===== src/rtl/ctrl_decode_stage_pkg.sv =====
// Shared RV32I decode encodings: opcode map, control-field encodings and the ID->EX bundle type.
package ctrl_decode_stage_pkg;

    localparam logic [6:0] OpLoad   = 7'b0000011;
    localparam logic [6:0] OpStore  = 7'b0100011;
    localparam logic [6:0] OpOp     = 7'b0110011;
    localparam logic [6:0] OpImm    = 7'b0010011;
    localparam logic [6:0] OpBranch = 7'b1100011;
    localparam logic [6:0] OpJal    = 7'b1101111;
    localparam logic [6:0] OpJalr   = 7'b1100111;
    localparam logic [6:0] OpLui    = 7'b0110111;
    localparam logic [6:0] OpAuipc  = 7'b0010111;
    localparam logic [6:0] OpMisc   = 7'b0001111;
    localparam logic [6:0] OpSystem = 7'b1110011;

    typedef enum logic [2:0] {
        ImmI = 3'b000,
        ImmS = 3'b001,
        ImmB = 3'b010,
        ImmJ = 3'b011,
        ImmU = 3'b100
    } imm_src_e;

    typedef enum logic [1:0] {
        SrcARs1  = 2'b00,
        SrcAPc   = 2'b01,
        SrcAZero = 2'b10
    } alu_src_a_e;

    typedef enum logic [1:0] {
        ResAlu = 2'b00,
        ResMem = 2'b01,
        ResPc4 = 2'b10
    } result_src_e;

    typedef enum logic [1:0] {
        AluAdd    = 2'b00,
        AluBranch = 2'b01,
        AluFunct  = 2'b10
    } alu_op_e;

    typedef struct packed {
        logic        reg_write;
        imm_src_e    imm_src;
        alu_src_a_e  alu_src_a;
        logic        alu_src_b;
        logic        mem_write;
        result_src_e result_src;
        logic        branch;
        logic        jump;
        logic        jump_reg;
        alu_op_e     alu_op;
        logic [2:0]  funct3;
        logic        funct7b5;
        logic [4:0]  rd;
        logic        illegal;
    } ctrl_t;

endpackage


===== src/rtl/ctrl_decode_stage_if.sv =====
// ID->EX handshake and decoded-control bundle between the IF/ID side, the decode stage and EX.
interface ctrl_decode_stage_if #(
    parameter int unsigned CNT_W = 8
);
    logic             flush_i;
    logic             in_valid;
    logic             in_ready;
    logic [31:0]      instr;
    logic             out_valid;
    logic             out_ready;
    logic             RegWrite;
    logic [2:0]       ImmSrc;
    logic [1:0]       ALUSrcA;
    logic             ALUSrcB;
    logic             MemWrite;
    logic [1:0]       ResultSrc;
    logic             Branch;
    logic             Jump;
    logic             JumpReg;
    logic [1:0]       ALUOp;
    logic [2:0]       funct3;
    logic             funct7b5;
    logic [4:0]       rd;
    logic             illegal;
    logic [CNT_W-1:0] illegal_cnt;

    modport master (
        output flush_i, in_valid, instr, out_ready,
        input  in_ready, out_valid, RegWrite, ImmSrc, ALUSrcA, ALUSrcB, MemWrite, ResultSrc,
               Branch, Jump, JumpReg, ALUOp, funct3, funct7b5, rd, illegal, illegal_cnt
    );

    modport slave (
        input  flush_i, in_valid, instr, out_ready,
        output in_ready, out_valid, RegWrite, ImmSrc, ALUSrcA, ALUSrcB, MemWrite, ResultSrc,
               Branch, Jump, JumpReg, ALUOp, funct3, funct7b5, rd, illegal, illegal_cnt
    );
endinterface


===== src/rtl/ctrl_decode_comb.sv =====
// Combinational RV32I decoder: instruction word -> control bundle with illegal detection.
// Define CTRL_DECODE_SYSTEM_EN to accept SYSTEM (ECALL/EBREAK and CSR ops) as legal.
module ctrl_decode_comb
    import ctrl_decode_stage_pkg::*;
(
    input  logic [31:0] instr,
    output ctrl_t       ctrl
);
    logic [6:0] opcode;
    logic [2:0] f3;
    logic [6:0] f7;
    logic       bad;
    logic       unused_rs;
    ctrl_t      dec;

    assign opcode    = instr[6:0];
    assign f3        = instr[14:12];
    assign f7        = instr[31:25];
    assign unused_rs = ^instr[24:15];

    always_comb begin
        dec = '0;
        bad = 1'b0;
        case (opcode)
            OpLoad: begin
                bad            = (f3 == 3'b011) || (f3[2:1] == 2'b11);
                dec.reg_write  = 1'b1;
                dec.alu_src_b  = 1'b1;
                dec.result_src = ResMem;
            end
            OpStore: begin
                bad           = (f3 > 3'b010);
                dec.imm_src   = ImmS;
                dec.alu_src_b = 1'b1;
                dec.mem_write = 1'b1;
            end
            OpOp: begin
                bad           = !((f7 == 7'b0000000) || (f7 == 7'b0100000));
                dec.reg_write = 1'b1;
                dec.alu_op    = AluFunct;
            end
            OpImm: begin
                dec.reg_write = 1'b1;
                dec.alu_src_b = 1'b1;
                dec.alu_op    = AluFunct;
            end
            OpBranch: begin
                bad         = (f3[2:1] == 2'b01);
                dec.imm_src = ImmB;
                dec.branch  = 1'b1;
                dec.alu_op  = AluBranch;
            end
            OpJal: begin
                dec.reg_write  = 1'b1;
                dec.imm_src    = ImmJ;
                dec.alu_src_a  = SrcAPc;
                dec.alu_src_b  = 1'b1;
                dec.result_src = ResPc4;
                dec.jump       = 1'b1;
            end
            OpJalr: begin
                bad            = (f3 != 3'b000);
                dec.reg_write  = 1'b1;
                dec.alu_src_b  = 1'b1;
                dec.result_src = ResPc4;
                dec.jump       = 1'b1;
                dec.jump_reg   = 1'b1;
            end
            OpLui: begin
                dec.reg_write = 1'b1;
                dec.imm_src   = ImmU;
                dec.alu_src_a = SrcAZero;
                dec.alu_src_b = 1'b1;
            end
            OpAuipc: begin
                dec.reg_write = 1'b1;
                dec.imm_src   = ImmU;
                dec.alu_src_a = SrcAPc;
                dec.alu_src_b = 1'b1;
            end
            OpMisc: begin
            end
`ifdef CTRL_DECODE_SYSTEM_EN
            OpSystem: begin
                // funct3=000 is ECALL/EBREAK (no controls); 100 is unassigned
                if (f3 == 3'b100) begin
                    bad = 1'b1;
                end else if (f3 != 3'b000) begin
                    dec.reg_write = 1'b1;
                    dec.alu_src_a = SrcAZero;
                    dec.alu_src_b = 1'b1;
                end
            end
`endif
            default: bad = 1'b1;
        endcase
        if (bad) begin
            dec = '0;
        end
        dec.funct3   = f3;
        dec.funct7b5 = instr[30];
        dec.rd       = instr[11:7];
        dec.illegal  = bad;
    end

    assign ctrl = dec;

endmodule


===== src/rtl/ctrl_decode_stage.sv =====
// RV32I decode stage: decoder feeding an elastic ID->EX buffer plus a saturating illegal counter.
// SYSTEM legality follows CTRL_DECODE_SYSTEM_EN inside ctrl_decode_comb.
module ctrl_decode_stage
    import ctrl_decode_stage_pkg::*;
#(
    parameter int unsigned DEPTH = 2,
    parameter int unsigned CNT_W = 8
) (
    input logic                clk,
    input logic                rst,
    ctrl_decode_stage_if.slave bus
);
    ctrl_t            dec;
    ctrl_t            head_q, head_d;
    ctrl_t            tail_q, tail_d;
    logic [1:0]       count_q, count_d;
    logic [1:0]       slot;
    logic             ready_q, ready_d;
    logic [CNT_W-1:0] cnt_q, cnt_d;
    logic             in_ready;
    logic             out_valid;
    logic             push;
    logic             pop;

    ctrl_decode_comb u_dec (
        .instr (bus.instr),
        .ctrl  (dec)
    );

    assign out_valid = (count_q != 2'd0);

    generate
        if (DEPTH == 1) begin : g_depth1
            assign in_ready = !out_valid || bus.out_ready;
        end else begin : g_depth2
            assign in_ready = ready_q;
        end
    endgenerate

    assign push = bus.in_valid && in_ready && !bus.flush_i;
    assign pop  = out_valid && bus.out_ready;

    always_comb begin
        head_d  = head_q;
        tail_d  = tail_q;
        count_d = count_q;
        cnt_d   = cnt_q;
        // Slot the incoming entry lands in once this cycle's pop has shifted the queue
        slot    = count_q - {1'b0, pop};
        if (bus.flush_i) begin
            count_d = 2'd0;
        end else begin
            count_d = count_q + {1'b0, push} - {1'b0, pop};
            if (pop && (count_q == 2'd2)) begin
                head_d = tail_q;
            end
            if (push) begin
                if (slot == 2'd0) begin
                    head_d = dec;
                end else begin
                    tail_d = dec;
                end
            end
        end
        if (push && dec.illegal && (cnt_q != {CNT_W{1'b1}})) begin
            cnt_d = cnt_q + CNT_W'(1);
        end
        ready_d = (count_d != 2'(DEPTH));
    end

    always_ff @(posedge clk or posedge rst) begin
        if (rst) begin
            head_q  <= '0;
            tail_q  <= '0;
            count_q <= 2'd0;
            ready_q <= 1'b1;
            cnt_q   <= '0;
        end else begin
            head_q  <= head_d;
            tail_q  <= tail_d;
            count_q <= count_d;
            ready_q <= ready_d;
            cnt_q   <= cnt_d;
        end
    end

    assign bus.in_ready    = in_ready;
    assign bus.out_valid   = out_valid;
    assign bus.RegWrite    = head_q.reg_write;
    assign bus.ImmSrc      = head_q.imm_src;
    assign bus.ALUSrcA     = head_q.alu_src_a;
    assign bus.ALUSrcB     = head_q.alu_src_b;
    assign bus.MemWrite    = head_q.mem_write;
    assign bus.ResultSrc   = head_q.result_src;
    assign bus.Branch      = head_q.branch;
    assign bus.Jump        = head_q.jump;
    assign bus.JumpReg     = head_q.jump_reg;
    assign bus.ALUOp       = head_q.alu_op;
    assign bus.funct3      = head_q.funct3;
    assign bus.funct7b5    = head_q.funct7b5;
    assign bus.rd          = head_q.rd;
    assign bus.illegal     = head_q.illegal;
    assign bus.illegal_cnt = cnt_q;

endmodule


===== src/flat_wrapper.sv =====
// flat-port wrapper written by rule: the top's interface ports become plain ports
module ctrl_decode_stage_flat import ctrl_decode_stage_pkg::*;
#(
    parameter int unsigned DEPTH = 2,
    parameter int unsigned CNT_W = 8
)
  (clk, rst, bus_flush_i, bus_in_valid, bus_instr, bus_out_ready, bus_in_ready, bus_out_valid, bus_RegWrite, bus_ImmSrc, bus_ALUSrcA, bus_ALUSrcB, bus_MemWrite, bus_ResultSrc, bus_Branch, bus_Jump, bus_JumpReg, bus_ALUOp, bus_funct3, bus_funct7b5, bus_rd, bus_illegal, bus_illegal_cnt);
  ctrl_decode_stage_if #(.CNT_W(CNT_W)) bus_i ();
  input logic clk;
  input logic rst;
  input wire logic [$bits(bus_i.flush_i)-1:0] bus_flush_i;
  input wire logic [$bits(bus_i.in_valid)-1:0] bus_in_valid;
  input wire logic [$bits(bus_i.instr)-1:0] bus_instr;
  input wire logic [$bits(bus_i.out_ready)-1:0] bus_out_ready;
  output wire logic [$bits(bus_i.in_ready)-1:0] bus_in_ready;
  output wire logic [$bits(bus_i.out_valid)-1:0] bus_out_valid;
  output wire logic [$bits(bus_i.RegWrite)-1:0] bus_RegWrite;
  output wire logic [$bits(bus_i.ImmSrc)-1:0] bus_ImmSrc;
  output wire logic [$bits(bus_i.ALUSrcA)-1:0] bus_ALUSrcA;
  output wire logic [$bits(bus_i.ALUSrcB)-1:0] bus_ALUSrcB;
  output wire logic [$bits(bus_i.MemWrite)-1:0] bus_MemWrite;
  output wire logic [$bits(bus_i.ResultSrc)-1:0] bus_ResultSrc;
  output wire logic [$bits(bus_i.Branch)-1:0] bus_Branch;
  output wire logic [$bits(bus_i.Jump)-1:0] bus_Jump;
  output wire logic [$bits(bus_i.JumpReg)-1:0] bus_JumpReg;
  output wire logic [$bits(bus_i.ALUOp)-1:0] bus_ALUOp;
  output wire logic [$bits(bus_i.funct3)-1:0] bus_funct3;
  output wire logic [$bits(bus_i.funct7b5)-1:0] bus_funct7b5;
  output wire logic [$bits(bus_i.rd)-1:0] bus_rd;
  output wire logic [$bits(bus_i.illegal)-1:0] bus_illegal;
  output wire logic [$bits(bus_i.illegal_cnt)-1:0] bus_illegal_cnt;
  assign bus_i.flush_i = bus_flush_i;
  assign bus_i.in_valid = bus_in_valid;
  assign bus_i.instr = bus_instr;
  assign bus_i.out_ready = bus_out_ready;
  assign bus_in_ready = bus_i.in_ready;
  assign bus_out_valid = bus_i.out_valid;
  assign bus_RegWrite = bus_i.RegWrite;
  assign bus_ImmSrc = bus_i.ImmSrc;
  assign bus_ALUSrcA = bus_i.ALUSrcA;
  assign bus_ALUSrcB = bus_i.ALUSrcB;
  assign bus_MemWrite = bus_i.MemWrite;
  assign bus_ResultSrc = bus_i.ResultSrc;
  assign bus_Branch = bus_i.Branch;
  assign bus_Jump = bus_i.Jump;
  assign bus_JumpReg = bus_i.JumpReg;
  assign bus_ALUOp = bus_i.ALUOp;
  assign bus_funct3 = bus_i.funct3;
  assign bus_funct7b5 = bus_i.funct7b5;
  assign bus_rd = bus_i.rd;
  assign bus_illegal = bus_i.illegal;
  assign bus_illegal_cnt = bus_i.illegal_cnt;
  ctrl_decode_stage #(.DEPTH(DEPTH), .CNT_W(CNT_W)) u_core (.clk(clk), .rst(rst), .bus(bus_i));
endmodule

===== config.mk =====
export PLATFORM = ihp-sg13g2
export DESIGN_NAME = ctrl_decode_stage_flat
export DESIGN_NICKNAME = d
export VERILOG_FILES = /design/src/rtl/ctrl_decode_stage_pkg.sv /design/src/rtl/ctrl_decode_stage_if.sv /design/src/rtl/ctrl_decode_comb.sv /design/src/rtl/ctrl_decode_stage.sv /design/src/flat_wrapper.sv
export SDC_FILE = /design/constraint.sdc
export NUM_CORES = 1
export LEC_CHECK = 0
export ABC_AREA = 1
export BUFFER_PORTS_ARGS = -buffer_cell sg13g2_buf_4
export CORE_MARGIN = 20
export CORE_UTILIZATION = 49
export CTS_BUF_LIST = sg13g2_buf_4 sg13g2_buf_8 sg13g2_buf_16
export DETAILED_ROUTE_END_ITERATION = 10
export GPL_TIMING_DRIVEN = 0
export PLACE_DENSITY_LB_ADDON = 0.08
export SLEW_MARGIN = 20
export SYNTH_ARGS = -nofsm -noshare
export SYNTH_HDL_FRONTEND = slang
export SYNTH_SLANG_ARGS = --single-unit
export TNS_END_PERCENT = 5

===== constraint.sdc =====
create_clock -name clk -period 1.4 [get_ports clk]
set_input_delay 0.21 -clock clk [delete_from_list [all_inputs] [get_ports clk]]
set_output_delay 0.21 -clock clk [all_outputs]
set_load 0.02 [all_outputs]

# Yosys cells after proc, flatten, opt, wreduce, memory -nomap -nowiden
# Cells that the tools add are included.
# word_totals
register_bits,61
latch_bits,0
mem_bits_rw,0
mem_bits_ro,0
in_bits,37
out_inout_bits,35
elab_cells,93
mem_count,0
# classes
n_addsub,4
mul,0
div,0
order_cmp,1
n_eq_ne,17
shift,0
mux,16
n_bitwise,2
n_reduce_logical,22
# op_table
op,count
2-to-1 mux 25 bit,4
"equality test 7 x 6 -> 1 bit, second input constant",4
"equality test 7 bit, second input constant",3
"equality test 7 x 5 -> 1 bit, second input constant",2
OR reduction 7 bit,2
one-hot mux 2 bit (2 select lines),3
one-hot mux 3 bit (4 select lines),1
"adder 8 x 1 -> 8 bit, second input constant",1
"inequality test 8 bit, second input constant",1
OR reduction 2 bit,4
"equality test 7 x 2 -> 1 bit, second input constant",1
"equality test 7 x 4 -> 1 bit, second input constant",1
logical NOT 7 bit,1
logical AND 1 bit,6
2-to-1 mux 1 bit,6
one-hot mux 1 bit (6 select lines),1
OR reduction 5 bit,1
"equality test 2 bit, second input constant",2
subtractor 2 x 1 -> 2 bit,2
"equality test 3 x 2 -> 1 bit, second input constant",1
"> comparator 3 x 2 -> 1 bit, second input constant",1
AND reduction 3 bit,1
nonzero test 3 bit,1
adder 2 x 1 -> 2 bit,1
8 further kinds,11

# Logic depth before layout (Yosys ltp)
# Gate-level depths: netlist of run 1.
# depth
depth_word,7
depth_mapped,13
mapped_depth_nobuf,12

# By module
# From an unflattened synthesis of run 1, not the netlist that was laid out.
# unflattened
hier_cells,384
area_unflattened_um2,5846.0
# by_module_without_submodules
module,instances,cells_each,area_each_um2,seq_area_each_um2
ctrl_decode_stage,1,295,5047.6,2988.3
ctrl_decode_comb,1,89,798.3,0.0

# Least setup slack after synthesis of run 1
# OpenSTA, ideal clock, no wires.
# synth_timing
path_type,reg2reg
start,"register u_core.cnt_q[0], in the netlist u_core.bus.illegal_cnt[0]"
end,"register u_core.cnt_q[2], in the netlist u_core.bus.illegal_cnt[2]"
setup_ns,0.128
t_arrival_ns,1.128
t_required_ns,1.272
slack_ns,0.145
path_stages_with_launch,12
path_buffers,1
period_less_slack_ns,1.255
path_cell_list,dfrbpq_1 -> nand2_1 -> nor2b_1 -> nand2_1 -> nor2_1 -> nand2_1 -> nor2b_1 -> a21oi_1 -> nand2_2 -> buf_4 -> nand2_1 -> o21ai_1
# synth_between
elab_chain_cells,2
elab_cells_between_ends,3
classes_between,add/sub: 1; eq/ne: 1; reduce/logical: 1
# synth_lines
item,line_no,text
from (decl),ctrl_decode_stage.sv:19,"logic [CNT_W-1:0] cnt_q, cnt_d;"
from (signal assigned),ctrl_decode_stage.sv:83,cnt_q <= cnt_d;
branches (longest 2 deep; another with adder 8 x 1 -> 8 bit),--,
# Parallel ways; which one is timed is not known.
# A chain may end at the register's enable or synchronous reset.

# Worst setup path in the final report of run 1
# layout_timing
start,register u_core.count_q[1]
end,register u_core.head_q (netlist bit u_core.bus.ALUOp[0])
# layout_between
elab_chain_cells,6
elab_cells_between_ends,9
classes_between,add/sub: 1; eq/ne: 1; mux: 3; reduce/logical: 4
# layout_lines
item,line_no,text
from (decl),ctrl_decode_stage.sv:16,"logic [1:0] count_q, count_d;"
from (signal assigned),ctrl_decode_stage.sv:81,count_q <= count_d;
nonzero test 2 bit,ctrl_decode_stage.sv:30,assign out_valid = (count_q != 2'd0);
logical AND 1 bit,ctrl_decode_stage.sv:41,assign pop = out_valid && bus.out_ready;
subtractor 2 x 1 -> 2 bit / logical AND 1 bit (equally long branches),"ctrl_decode_stage.sv:49, ctrl_decode_stage.sv:54",
logical NOT 2 bit / 2-to-1 mux 25 bit (equally long branches),"ctrl_decode_stage.sv:58, ctrl_decode_stage.sv:54",
2-to-1 mux 25 bit,ctrl_decode_stage.sv:58,if (slot == 2'd0) begin
2-to-1 mux 25 bit (*),ctrl_decode_stage.sv:57,if (push) begin
to (signal assigned),ctrl_decode_stage.sv:73,head_q <= '0;
to (signal assigned),ctrl_decode_stage.sv:79,head_q <= head_d;
to (decl),ctrl_decode_stage.sv:14,"ctrl_t head_q, head_d;"
# Every way passes the cells marked *; elsewhere a longest branch is shown, timed or not.

==> results of run 1 <==
metrics by stage:
| step | cell area (µm²) | setup slack [ps] | cells | util, % | hold slack (ps) |
|---|---|---|---|---|---|
| floorplan | 5270 | 145 | 345 | - | 268 |
| global placement | 6120 | -94.0 | 404 | 60.4 | 279 |
| detailed placement | 6300 | -318 | 428 | 62.1 | 286 |
| CTS | 7360 | 9.29 | 470 | 72.6 | 55.9 |
| global route | 7460 | -7.52 | 475 | 73.5 | 29.9 |
| finish | 7460 | 81.0 | 475 | 73.5 | 68.4 |
where the power goes:
| group | internal [W] | total, W | switching, W |
|---|---|---|---|
| sequential | 0.00267 | 0.00282 | 0.000153 |
| clock | 0.00176 | 0.00238 | 0.000623 |
| combinational | 0.000442 | 0.000855 | 0.000414 |
| total | 0.00487 | 0.00606 | 0.00119 |
registers in the layout, summed over array words and instances, names as in the netlist, 2 cells and up:
| signal | cells |
|---|---|
| u_core.tail_q | 23 |
| u_core.bus.illegal_cnt | 8 |
| u_core.bus.rd | 5 |
| u_core.bus.ImmSrc | 3 |
| u_core.bus.funct3 | 3 |
| u_core.bus.ALUOp | 2 |
| u_core.bus.ALUSrcA | 2 |
| u_core.count_q | 2 |
worst min path at each step:
stage	endpoint	slack (ps)	depth (start not counted)
floorplan	u_core.tail_q[12]	270	2
global placement	u_core.tail_q[0]	280	2
detailed placement	u_core.bus.ALUSrcA[0]	290	2
CTS	u_core.tail_q[19]	60	3
global route	u_core.tail_q[19]	30	3
finish	u_core.tail_q[19]	70	3
cell usage in the layout (no fill, tap or decap), types with 3 or more instances in the layout:
cell type | Yosys | routed
inv_2 | 1 | 3
nand2_1 | 60 | 56
inv_1 | 36 | 41
xnor2_1 | 5 | 5
nand2_2 | 1 | 5
a21oi_1 | 40 | 40
dlygate4sd3_1 | 0 | 15
nor2_1 | 39 | 36
buf_1 | 9 | 32
a22oi_1 | 15 | 15
mux2_1 | 8 | 8
buf_4 | 3 | 65
nand2b_1 | 3 | 3
o21ai_1 | 17 | 17
dfrbpq_1 | 57 | 55
nor2_2 | 1 | 4
buf_16 | 0 | 16
nand3_1 | 25 | 25
nor2b_1 | 7 | 5
nor3_1 | 5 | 5
buf_2 | 4 | 10
synth_stat cells, drive strengths merged:
cell type and count:
buf 16, nand3 25, mux2 8, nand2 61
nand2b 3, xor2 2, dfrbpq 57, nand3b 2
and2 1, a21oi 41, nor3 7, nor2b 7
inv 38, a22oi 15, nor2 40, xnor2 5
o21ai 17
what timing repair did:
item                                    4_1_cts  5_1_grt
endpoints found under the setup margin       20       33
gates resized for setup                       7       18
endpoints found under the hold margin        22        0
hold buffers                                 15        0
setup buffers                                 3        5
pin swaps                                     1        3
per-layer routing:
| metal | routed length [µm] | global-route usage (%) | vias to the layer above |
|---|---|---|---|
| Metal5 | 8 | 0 | - |
| Metal4 | 305 | 0.321 | 2 |
| Metal3 | 5130 | 12.9 | 50 |
| Metal2 | 6360 | 20.4 | 1245 |
| Metal1 | - | - | 1436 |
cell type report:
| cell class | count | area share (%) |
|---|---|---|
| buffer | 16 | 1.95 |
| clock buffer | 17 | 9.93 |
| clock inverter | 7 | 0.511 |
| inverter | 38 | 2.92 |
| multi-input combinational | 234 | 28.8 |
| sequential | 57 | 37.5 |
| timing repair buffer | 106 | 18.4 |
tightest hold or removal path, cell delays in order:
cell and delay [ps]:
buf_2 70, o21ai_1 90, mux2_1 120
kinds of logic after synthesis:
| group | count (synthesis) |
|---|---|
| buffers and inverters | 54 |
| flip-flops | 57 |
| AO/OA/AOI/OAI | 73 |
| XOR/XNOR | 7 |
| multiplexers | 8 |
| AND/OR/NAND/NOR | 146 |
==> results.yml, run 1 <==
global_routing:
  grt_pass1_vias: 2859
  gr-usage-all-layers_pct: 8.16
  antenna_found_initial: 0
  grt-ovfl-total: 0
  grt_max_degree: 17
  grt_pass1_wl_mm: 18.3
sta:
  timing.slew.headroom_pct: 87.0
  period_share_pct: 94.2
  setup_viol: 0
  fmax_mhz: 758
  tns_ps: 0
  drv_fanout: 1
  slew_viol_final: 0
  period_needed_ps: 1320
  worst_pin_slew_ps: 327
  hold_viol: 0
  clock_skew_ps: 11.0
cts:
  clockBufferDepth: 2
  htree_levels: 4
  clk_latency_ps: 460
  cts.sinks: 57
  cts_buffers: 17
  clk_pin_slew_ps: 30
  cts_tree: "done"
  root_buffer: "buf_4"
worst_setup_path:
  critical_path_class: "reg -> reg"
  crit_cells: 10
  timing.rr.end: "u_core.bus.ALUOp[0]"
  slowest_delay_ps: 190
  rr_worst_depth: 10
  required_ps: 1730
  path_cells: "inv_1 > nor3_2 > buf_8 > inv_1 > a21oi_2 > inv_4 > buf_4 > buf_2 > a21oi_1 > a22oi_1"
  timing.rr.start: "u_core.count_q[1]"
  worstPathArrival_ps: 1650
  startpoint_type: "flop"
  end_kind: "flop"
  r2r_slack_ps: 80
  crit_buf_inv: 6
  cpMostUsedCell: "inv_1"
  critPathTopFamily: "buffers and inverters"
  crit_slowest_cell: "dfrbpq_1"
  worstSetupStartpoint: "u_core.count_q[1]"
  critPathMaxFanout: 8
  crit_end: "u_core.bus.ALUOp[0]"
placement:
  place_congestion: 0.533
  dp_hpwl_mm: 8.67
  port_buffers: 59
power:
  power_density_nw_per_um2: 813
  p_total_w: 0.00606
  peakVddDrop_v: 0.00955
  p_leak_nw: 235
synthesis:
  synth_nets: 382
  yosysUniqueCellTypes: 25
  synth_top_area_share_pct: 53.1
  yosysTopAreaCell: "dfrbpq_1"
  muxShareOfSynthArea_pct: 2.76
  synth_compound_area_share_pct: 13.2
  netlist_area_um2: 5260
  yosys.area_share.simple_pct: 22.2
  synth_comb_area_leader: "simple AND/OR/NAND/NOR gates"
  synth_seq_cells: 57
  syn_inst: 345
  syn-mean-instance-area_um2: 15.3
  synth-xor-area-share_pct: 1.93
  ys_top_cells_by_area: "dfrbpq_1 53%, nand2_1 8.3%, a21oi_1 6.9%"
  yosysWarnings: 1
  ys_seq_area_share_pct: 53.1
floorplan:
  initial_core_util_pct: 51.9
  fp.dieH_um: 144
  dieArea_um2: 20600
  rows: 26
  core_area_um2: 10100
  dieWidth_um: 144
  n_tap_cell: 0
  pin_count: 72
drt:
  vias: 2733
  drc: 0
  wl_per_cell_um: 24.8
  drtAntennaViolNets: 0
  dr.pass1.iters: 5
  drt_iter0_markers: 112
  routed_wl_mm: 11.8
  via_per_inst: 5.75
hold_path:
  hp-start: "bus_instr[5]"
  worstHoldPathType: "in -> reg"
run_status:
  status: "finished with violations"
  violations: "fanout limit"
cells_and_area:
  antenna_cells: 0
  drive_gt1_share_pct: 23.6
  nets: 507
  nFillCells: 442
  seq_area_um2: 2800
  synthToLayoutAreaGrowth_pct: 41.7
  multi_input_area_um2: 2140
run:
  maxCapViolations: 0
(Power assumes the default switching activity.)
==> run 2: changes to the inputs <==
--- a/config.mk
+++ b/config.mk
@@ -8,7 +8,7 @@
 export ABC_AREA = 1
 export BUFFER_PORTS_ARGS = -buffer_cell sg13g2_buf_4
 export CORE_MARGIN = 20
-export CORE_UTILIZATION = 49
+export CORE_UTILIZATION = 40
 export CTS_BUF_LIST = sg13g2_buf_4 sg13g2_buf_8 sg13g2_buf_16
 export DETAILED_ROUTE_END_ITERATION = 10
 export GPL_TIMING_DRIVEN = 0
==> run 2 against run 1 <==
The flow still finishes with violations (fanout limit). First-iteration DRC count up 5.4%. Clock power about the same. Global-route usage down 1.2 points. Sequential share of layout area up 0.30 points. Non-clock buffer count down 4. Combinational power down 2%. Worst setup slack better by 14 ps. Power down 0.24%. Hold slack worse by 64 ps. Sequential power about the same. Die area up 16%. Clock skew down 8.1 ps. Largest cell class unchanged.
==> results.yml, run 2 (same netlist as run 1, synthesis figures left out) <==
cells_and_area:
  seq_area_um2: 2800
  mostFrequentLayoutCells: "66 x buf_4, 56 x nand2_1, 55 x dfrbpq_1, 42 x inv_1, 40 x a21oi_1"
  antenna_cells: 0
  nets: 503
  nFillCells: 666
  synthToLayoutAreaGrowth_pct: 40.5
  layout_commonest_cell: "buf_4"
  instances_no_fill: 471
  multi_input_area_um2: 2140
  drive_gt1_share_pct: 22.9
  largest_reg_flops: 23
  top_register: "u_core.tail_q"
  final_cell_area_um2: 7400
drt:
  dr.pass1.iters: 4
  vias: 2696
  routed_wl_mm: 11.8
  drc: 0
  wl_per_cell_um: 25.2
  drt_iter0_markers: 118
  drtAntennaViolNets: 0
  via_per_inst: 5.72
floorplan:
  dieWidth_um: 155
  dieArea_um2: 23900
  pin_count: 72
  fp.dieH_um: 155
  rows: 29
  initial_core_util_pct: 42.0
  core_area_um2: 12500
  n_tap_cell: 0
hold_path:
  hp-start: "bus_flush_i"
  min_to: "u_core.count_q[0]"
  hold_depth: 4
  worstHoldPathType: "in -> reg"
cts:
  cts_buffers: 17
  clockBufferDepth: 2
  clk_latency_ps: 450
  root_buffer: "buf_4"
  clk_pin_slew_ps: 30
  cts_tree: "done"
  cts.sinks: 57
  htree_levels: 4
global_routing:
  antenna_found_initial: 0
  grt_pass1_vias: 2831
  gr-usage-metal4_pct: 0
  use_metal3_pct: 11.5
  gr-usage-metal2_pct: 17.0
  grt_pass1_wl_mm: 18.6
  grt-ovfl-total: 0
  gr-usage-all-layers_pct: 6.98
  grt_max_degree: 17
  grt_busiest_layer: "Metal2"
sta:
  worst_pin_slew_ps: 325
  setup_viol: 0
  period_needed_ps: 1310
  fmax_mhz: 766
  tns_ps: 0
  drv_fanout: 1
  timing.slew.headroom_pct: 87.0
  hold_viol: 0
  slew_viol_final: 0
  clock_skew_ps: 2.92
  period_share_pct: 93.2
power:
  pwr-share-comb_pct: 13.9
  power_frac_seq_pct: 46.6
  switching_share_pct: 19.6
  p_total_w: 0.00604
  peakVddDrop_v: 0.0162
  clkPwrFrac_pct: 39.5
  power_density_nw_per_um2: 817
  p_leak_nw: 380
  power.internal_w: 0.00486
  power.switching_w: 0.00118
worst_setup_path:
  timing.rr.start: "u_core.count_q[1]"
  worstPathArrival_ps: 1640
  startpoint_type: "input port"
  required_ps: 1730
  path_cells: "dlygate4sd3_1 > buf_4 > inv_1 > nand3_1 > nand3_1 > nand2_1 > nor2_1 > nand2_2 > nor2b_1 > buf_2 > buf_2 > nand2_1 > nand2_1 > nand2_1 > nand2_1"
  rr_worst_depth: 10
  cpMostUsedCell: "nand2_1"
  critical_path_class: "in -> reg"
  critPathMaxFanout: 8
  critPathTopFamily: "buffers and inverters"
  timing.rr.end: "u_core.bus.ALUOp[0]"
  slowest_delay_ps: 370
  end_kind: "flop"
  r2r_slack_ps: 110
  crit_slowest_cell: "dlygate4sd3_1"
  crit_buf_inv: 5
placement:
  place_congestion: 0.506
  placed_cells: 427
  dp_hpwl_mm: 8.71
  port_buffers: 59
  placed_cell_area_um2: 6290
run_status:
  status: "finished with violations"
  violations: "fanout limit"
run:
  maxCapViolations: 0
-- run 2: cell type report --
type                            instances  share of cell area (%)
Sequential cell                        57                    37.8
Multi-Input combinational cell        234                    28.9
Timing Repair Buffer                  102                    17.9
Clock buffer                           17                    10.0
Inverter                               38                    2.92
Buffer                                 16                    1.96
Clock inverter                          7                   0.515
-- run 2: power groups by stage --
stage	sequential, W	combinational (W)	clock, W
floorplan	0.00290	0.000317	0
global placement	0.00282	0.000786	0
detailed placement	0.00283	0.000810	0
CTS	0.00281	0.000848	0.00242
global route	0.00285	0.000926	0.00248
finish	0.00282	0.000840	0.00239
-- run 2: worst max path at each step --
stage,to,cells after the start,slack [ps],startpoint
after global placement,u_core.bus.illegal_cnt[6],12,-140,bus_instr[1]
after detailed placement,u_core.bus.illegal_cnt[2],14,-360,bus_instr[5]
after floorplan,u_core.bus.illegal_cnt[2],11,140,u_core.bus.illegal_cnt[0]
final,u_core.bus.ALUOp[1],15,90,bus_instr[12]
after CTS,u_core.bus.illegal_cnt[2],12,2,u_core.bus.illegal_cnt[0]
after global routing,u_core.bus.illegal_cnt[2],11,-7,u_core.bus.illegal_cnt[2]
-- run 2: what timing repair did --
action / 4_1_cts / 5_1_grt
gates resized for setup: 6 / 16
setup endpoints to repair: 20 / 34
hold buffers: 12 / 0
pin swaps: 1 / 4
endpoints found under the hold margin: 21 / 0
setup buffers: 3 / 5
-- run 2: worst register-to-register path, stage delays in order (launching register included) --
cell      delay (ps)
dfrbpq_1         200
inv_1             70
nor3_2           130
buf_8            120
inv_1             60
a21oi_2          170
inv_4             80
buf_4             90
buf_4            100
a21oi_1           70
a22oi_1           70
-- run 2: through the flow --
step | utilization, % | setup WS, ps | hold slack, ps
CTS | 58.3 | 2.14 | 1.21
detailed placement | 50.2 | -362 | 287
global route | 59.1 | -7.04 | 6.19
global placement | 48.9 | -137 | 282
finish | 59.1 | 94.8 | 4.21
floorplan | - | 145 | 268
-- run 2: routing by layer --
metal | wire length, µm | part of all wire [%]
Metal5 | 0 | 0
Metal4 | 284 | 2.4
Metal3 | 5540 | 47
Metal2 | 6020 | 51
==> run 3: changes to the inputs <==
--- a/config.mk
+++ b/config.mk
@@ -13,8 +13,9 @@
 export DETAILED_ROUTE_END_ITERATION = 10
 export GPL_TIMING_DRIVEN = 0
 export PLACE_DENSITY_LB_ADDON = 0.08
-export SLEW_MARGIN = 20
+export SLEW_MARGIN = 10
 export SYNTH_ARGS = -nofsm -noshare
 export SYNTH_HDL_FRONTEND = slang
+export SYNTH_HIERARCHICAL = 1
 export SYNTH_SLANG_ARGS = --single-unit
 export TNS_END_PERCENT = 5
==> run 3 against run 2 <==
The flow still finishes with violations (fanout limit). Die area up 8.1%. Sequential share of layout area increased by 0.66 points. Via count rose by 3.2%. Synthesized cell count increased by 11%. Clock-buffer cell count did not move. Cell area up 5.1%. Critical path type is now reg -> reg. Critical endpoint is now u_core/bus.ALUSrcB. Highest routed layer unchanged.
==> results.yml, run 3 <==
synthesis:
  yosysMostFrequentCell: "dfrbpq_1"
  synth_common_cells: "61 x dfrbpq_1, 58 x inv_1, 49 x nand2_1"
  synth_seq_cells: 61
  muxShareOfSynthArea_pct: 4.03
  yosysTopAreaCell: "dfrbpq_1"
  synthFlopType: "dfrbpq_1"
  ys_top_cells_by_area: "dfrbpq_1 51%, nand2_1 6.1%, nor2_1 5.5%"
  synth-xor-area-share_pct: 0.993
  ys_seq_area_share_pct: 51.1
  synth_top_area_share_pct: 51.1
  syn-mean-instance-area_um2: 15.2
  yosysWarnings: 5
  syn_inst: 384
  synth_comb_area_leader: "simple AND/OR/NAND/NOR gates"
  synth_compound_area_share_pct: 10.8
  netlist_area_um2: 5850
  yosysUniqueCellTypes: 28
  yosys.area_share.simple_pct: 23.0
  synth_nets: 421
global_routing:
  grt-ovfl-total: 0
  grt_pass1_wl_mm: 19.6
  antenna_found_initial: 0
  grt_max_degree: 17
  gr-usage-all-layers_pct: 6.78
  grt_pass1_vias: 2999
power:
  power_density_nw_per_um2: 986
  power_frac_seq_pct: 45.1
  switching_share_pct: 23.4
  clkPwrFrac_pct: 31.3
  peakVddDrop_v: 0.0134
  p_leak_nw: 454
  pwr-share-comb_pct: 23.5
  power.switching_w: 0.00179
  power.internal_w: 0.00587
cts:
  cts_tree: "done"
  root_buffer: "buf_4"
  clk_latency_ps: 460
  htree_levels: 4
  clockBufferDepth: 2
  cts_buffers: 17
  clk_pin_slew_ps: 30
  cts.sinks: 61
sta:
  setup_viol: 0
  rsz0062_at_grt: "no"
  slew_viol_final: 0
  period_needed_ps: 1280
  hold_viol: 0
  worst_pin_slew_ps: 331
  tns_ps: 0
  drv_fanout: 1
  period_share_pct: 91.1
  fmax_mhz: 784
  timing.slew.headroom_pct: 86.8
  clock_skew_ps: 3.99
floorplan:
  pin_count: 72
  dieWidth_um: 161
  core_area_um2: 14100
  n_tap_cell: 0
  dieArea_um2: 25900
  rows: 31
  fp.dieH_um: 161
  initial_core_util_pct: 41.4
cells_and_area:
  post-route-util_pct: 55.0
  top_register: "u_core/tail_q"
  drive_gt1_share_pct: 24.8
  largest_reg_flops: 25
  nets: 532
  mostFrequentLayoutCells: "62 x buf_4, 61 x dfrbpq_1, 59 x inv_1, 49 x nand2_1, 44 x nor2_1"
  layout_commonest_cell: "buf_4"
  synthToLayoutAreaGrowth_pct: 32.9
  antenna_cells: 0
drt:
  wl_per_cell_um: 24.6
  drtAntennaViolNets: 0
  vias: 2782
  dr.pass1.iters: 4
  routed_wl_mm: 12.2
  via_per_inst: 5.61
  drt_iter0_markers: 174
  drc: 0
worst_setup_path:
  crit_end: "u_core/bus.ALUSrcB"
  required_ps: 1740
  critical_path_class: "reg -> reg"
  end_kind: "flop"
  worstPathArrival_ps: 1610
  startpoint_type: "flop"
  timing.rr.end: "u_core/bus.ALUSrcB"
  rr_worst_depth: 12
  critPathMaxFanout: 8
  worstSetupStartpoint: "u_core/count_q[0]"
  r2r_slack_ps: 120
  timing.rr.start: "u_core/count_q[0]"
run:
  maxCapViolations: 0
hold_path:
  hold_depth: 4
  worstHoldPathType: "in -> reg"
  hp-start: "bus_instr[12]"
placement:
  port_buffers: 55
  dp_hpwl_mm: 9.31
  place_congestion: 0.519
run_status:
  status: "finished with violations"
  violations: "fanout limit"
[run 3: repair_timing]
item | 4_1_cts | 5_1_grt
endpoints found under the hold margin | 10 | 0
setup endpoints to repair | 38 | 30
setup buffers | 4 | 5
pin swaps | 2 | 3
hold buffers | 7 | 0
resized for setup | 7 | 7
[run 3: area by class of cell]
type | count | area (µm²)
inverter | 63 | 374
clock buffer | 17 | 740
clock inverter | 3 | 16.3
fill | 794 | 6350
timing repair buffer | 92 | 1160
sequential | 61 | 2990
multi-input combinational | 236 | 2270
buffer | 24 | 216
[run 3: through the flow]
stage                     instances  power [W]  setup WS, ps  hold slack [ps]  instance area, µm²
after floorplan                 384    0.00443          13.8              269                5850
after global placement          439    0.00518          -268              278                6650
after detailed placement        460    0.00526          -419              282                6800
after CTS                       491    0.00771          3.77             6.87                7710
after global routing            496    0.00802          10.0             8.06                7770
final                           496    0.00766           124             14.6                7770
[run 3: cells by family (layout without fill, tap and decap cells)]
family,after synthesis,in the layout
compound gates,63,63
mux,13,13
flops,61,61
simple gates,156,156
buf+inv,87,199
xor+xnor,4,4
[run 3: worst min-delay path by stage]
stage	end
after detailed placement	u_core/tail_q[24]
final	u_core/tail_q[7]
after floorplan	u_core/tail_q[16]
after global routing	u_core/bus.MemWrite
after global placement	u_core/tail_q[0]
after CTS	u_core/bus.ResultSrc[1]
[run 3: critical path, cell delays in order, from the launching register on]
cell,delay (ps)
dfrbpq_1,220
inv_2,60
o21ai_1,120
buf_1,110
nor2_2,50
buf_1,80
buf_1,70
inv_1,50
buf_4,100
buf_4,110
nor2b_1,40
a21oi_1,80
a21oi_1,70
[run 3: routing by layer]
| metal | up-vias | track usage, % | wire (µm) |
|---|---|---|---|
| Metal5 | - | 0 | 0 |
| Metal4 | 0 | 0 | 140 |
| Metal3 | 20 | 11.2 | 5660 |
| Metal2 | 1271 | 16.6 | 6410 |
| Metal1 | 1491 | - | - |
[run 3: power by group through the flow]
stage | Combinational, W | Sequential, W | Clock, W
2_1_floorplan | 0.000781 | 0.00365 | 0
5_1_grt | 0.00200 | 0.00351 | 0.00251
3_3_place_gp | 0.00171 | 0.00348 | 0
3_5_place_dp | 0.00177 | 0.00349 | 0
4_1_cts | 0.00182 | 0.00347 | 0.00243
6_report | 0.00180 | 0.00346 | 0.00240
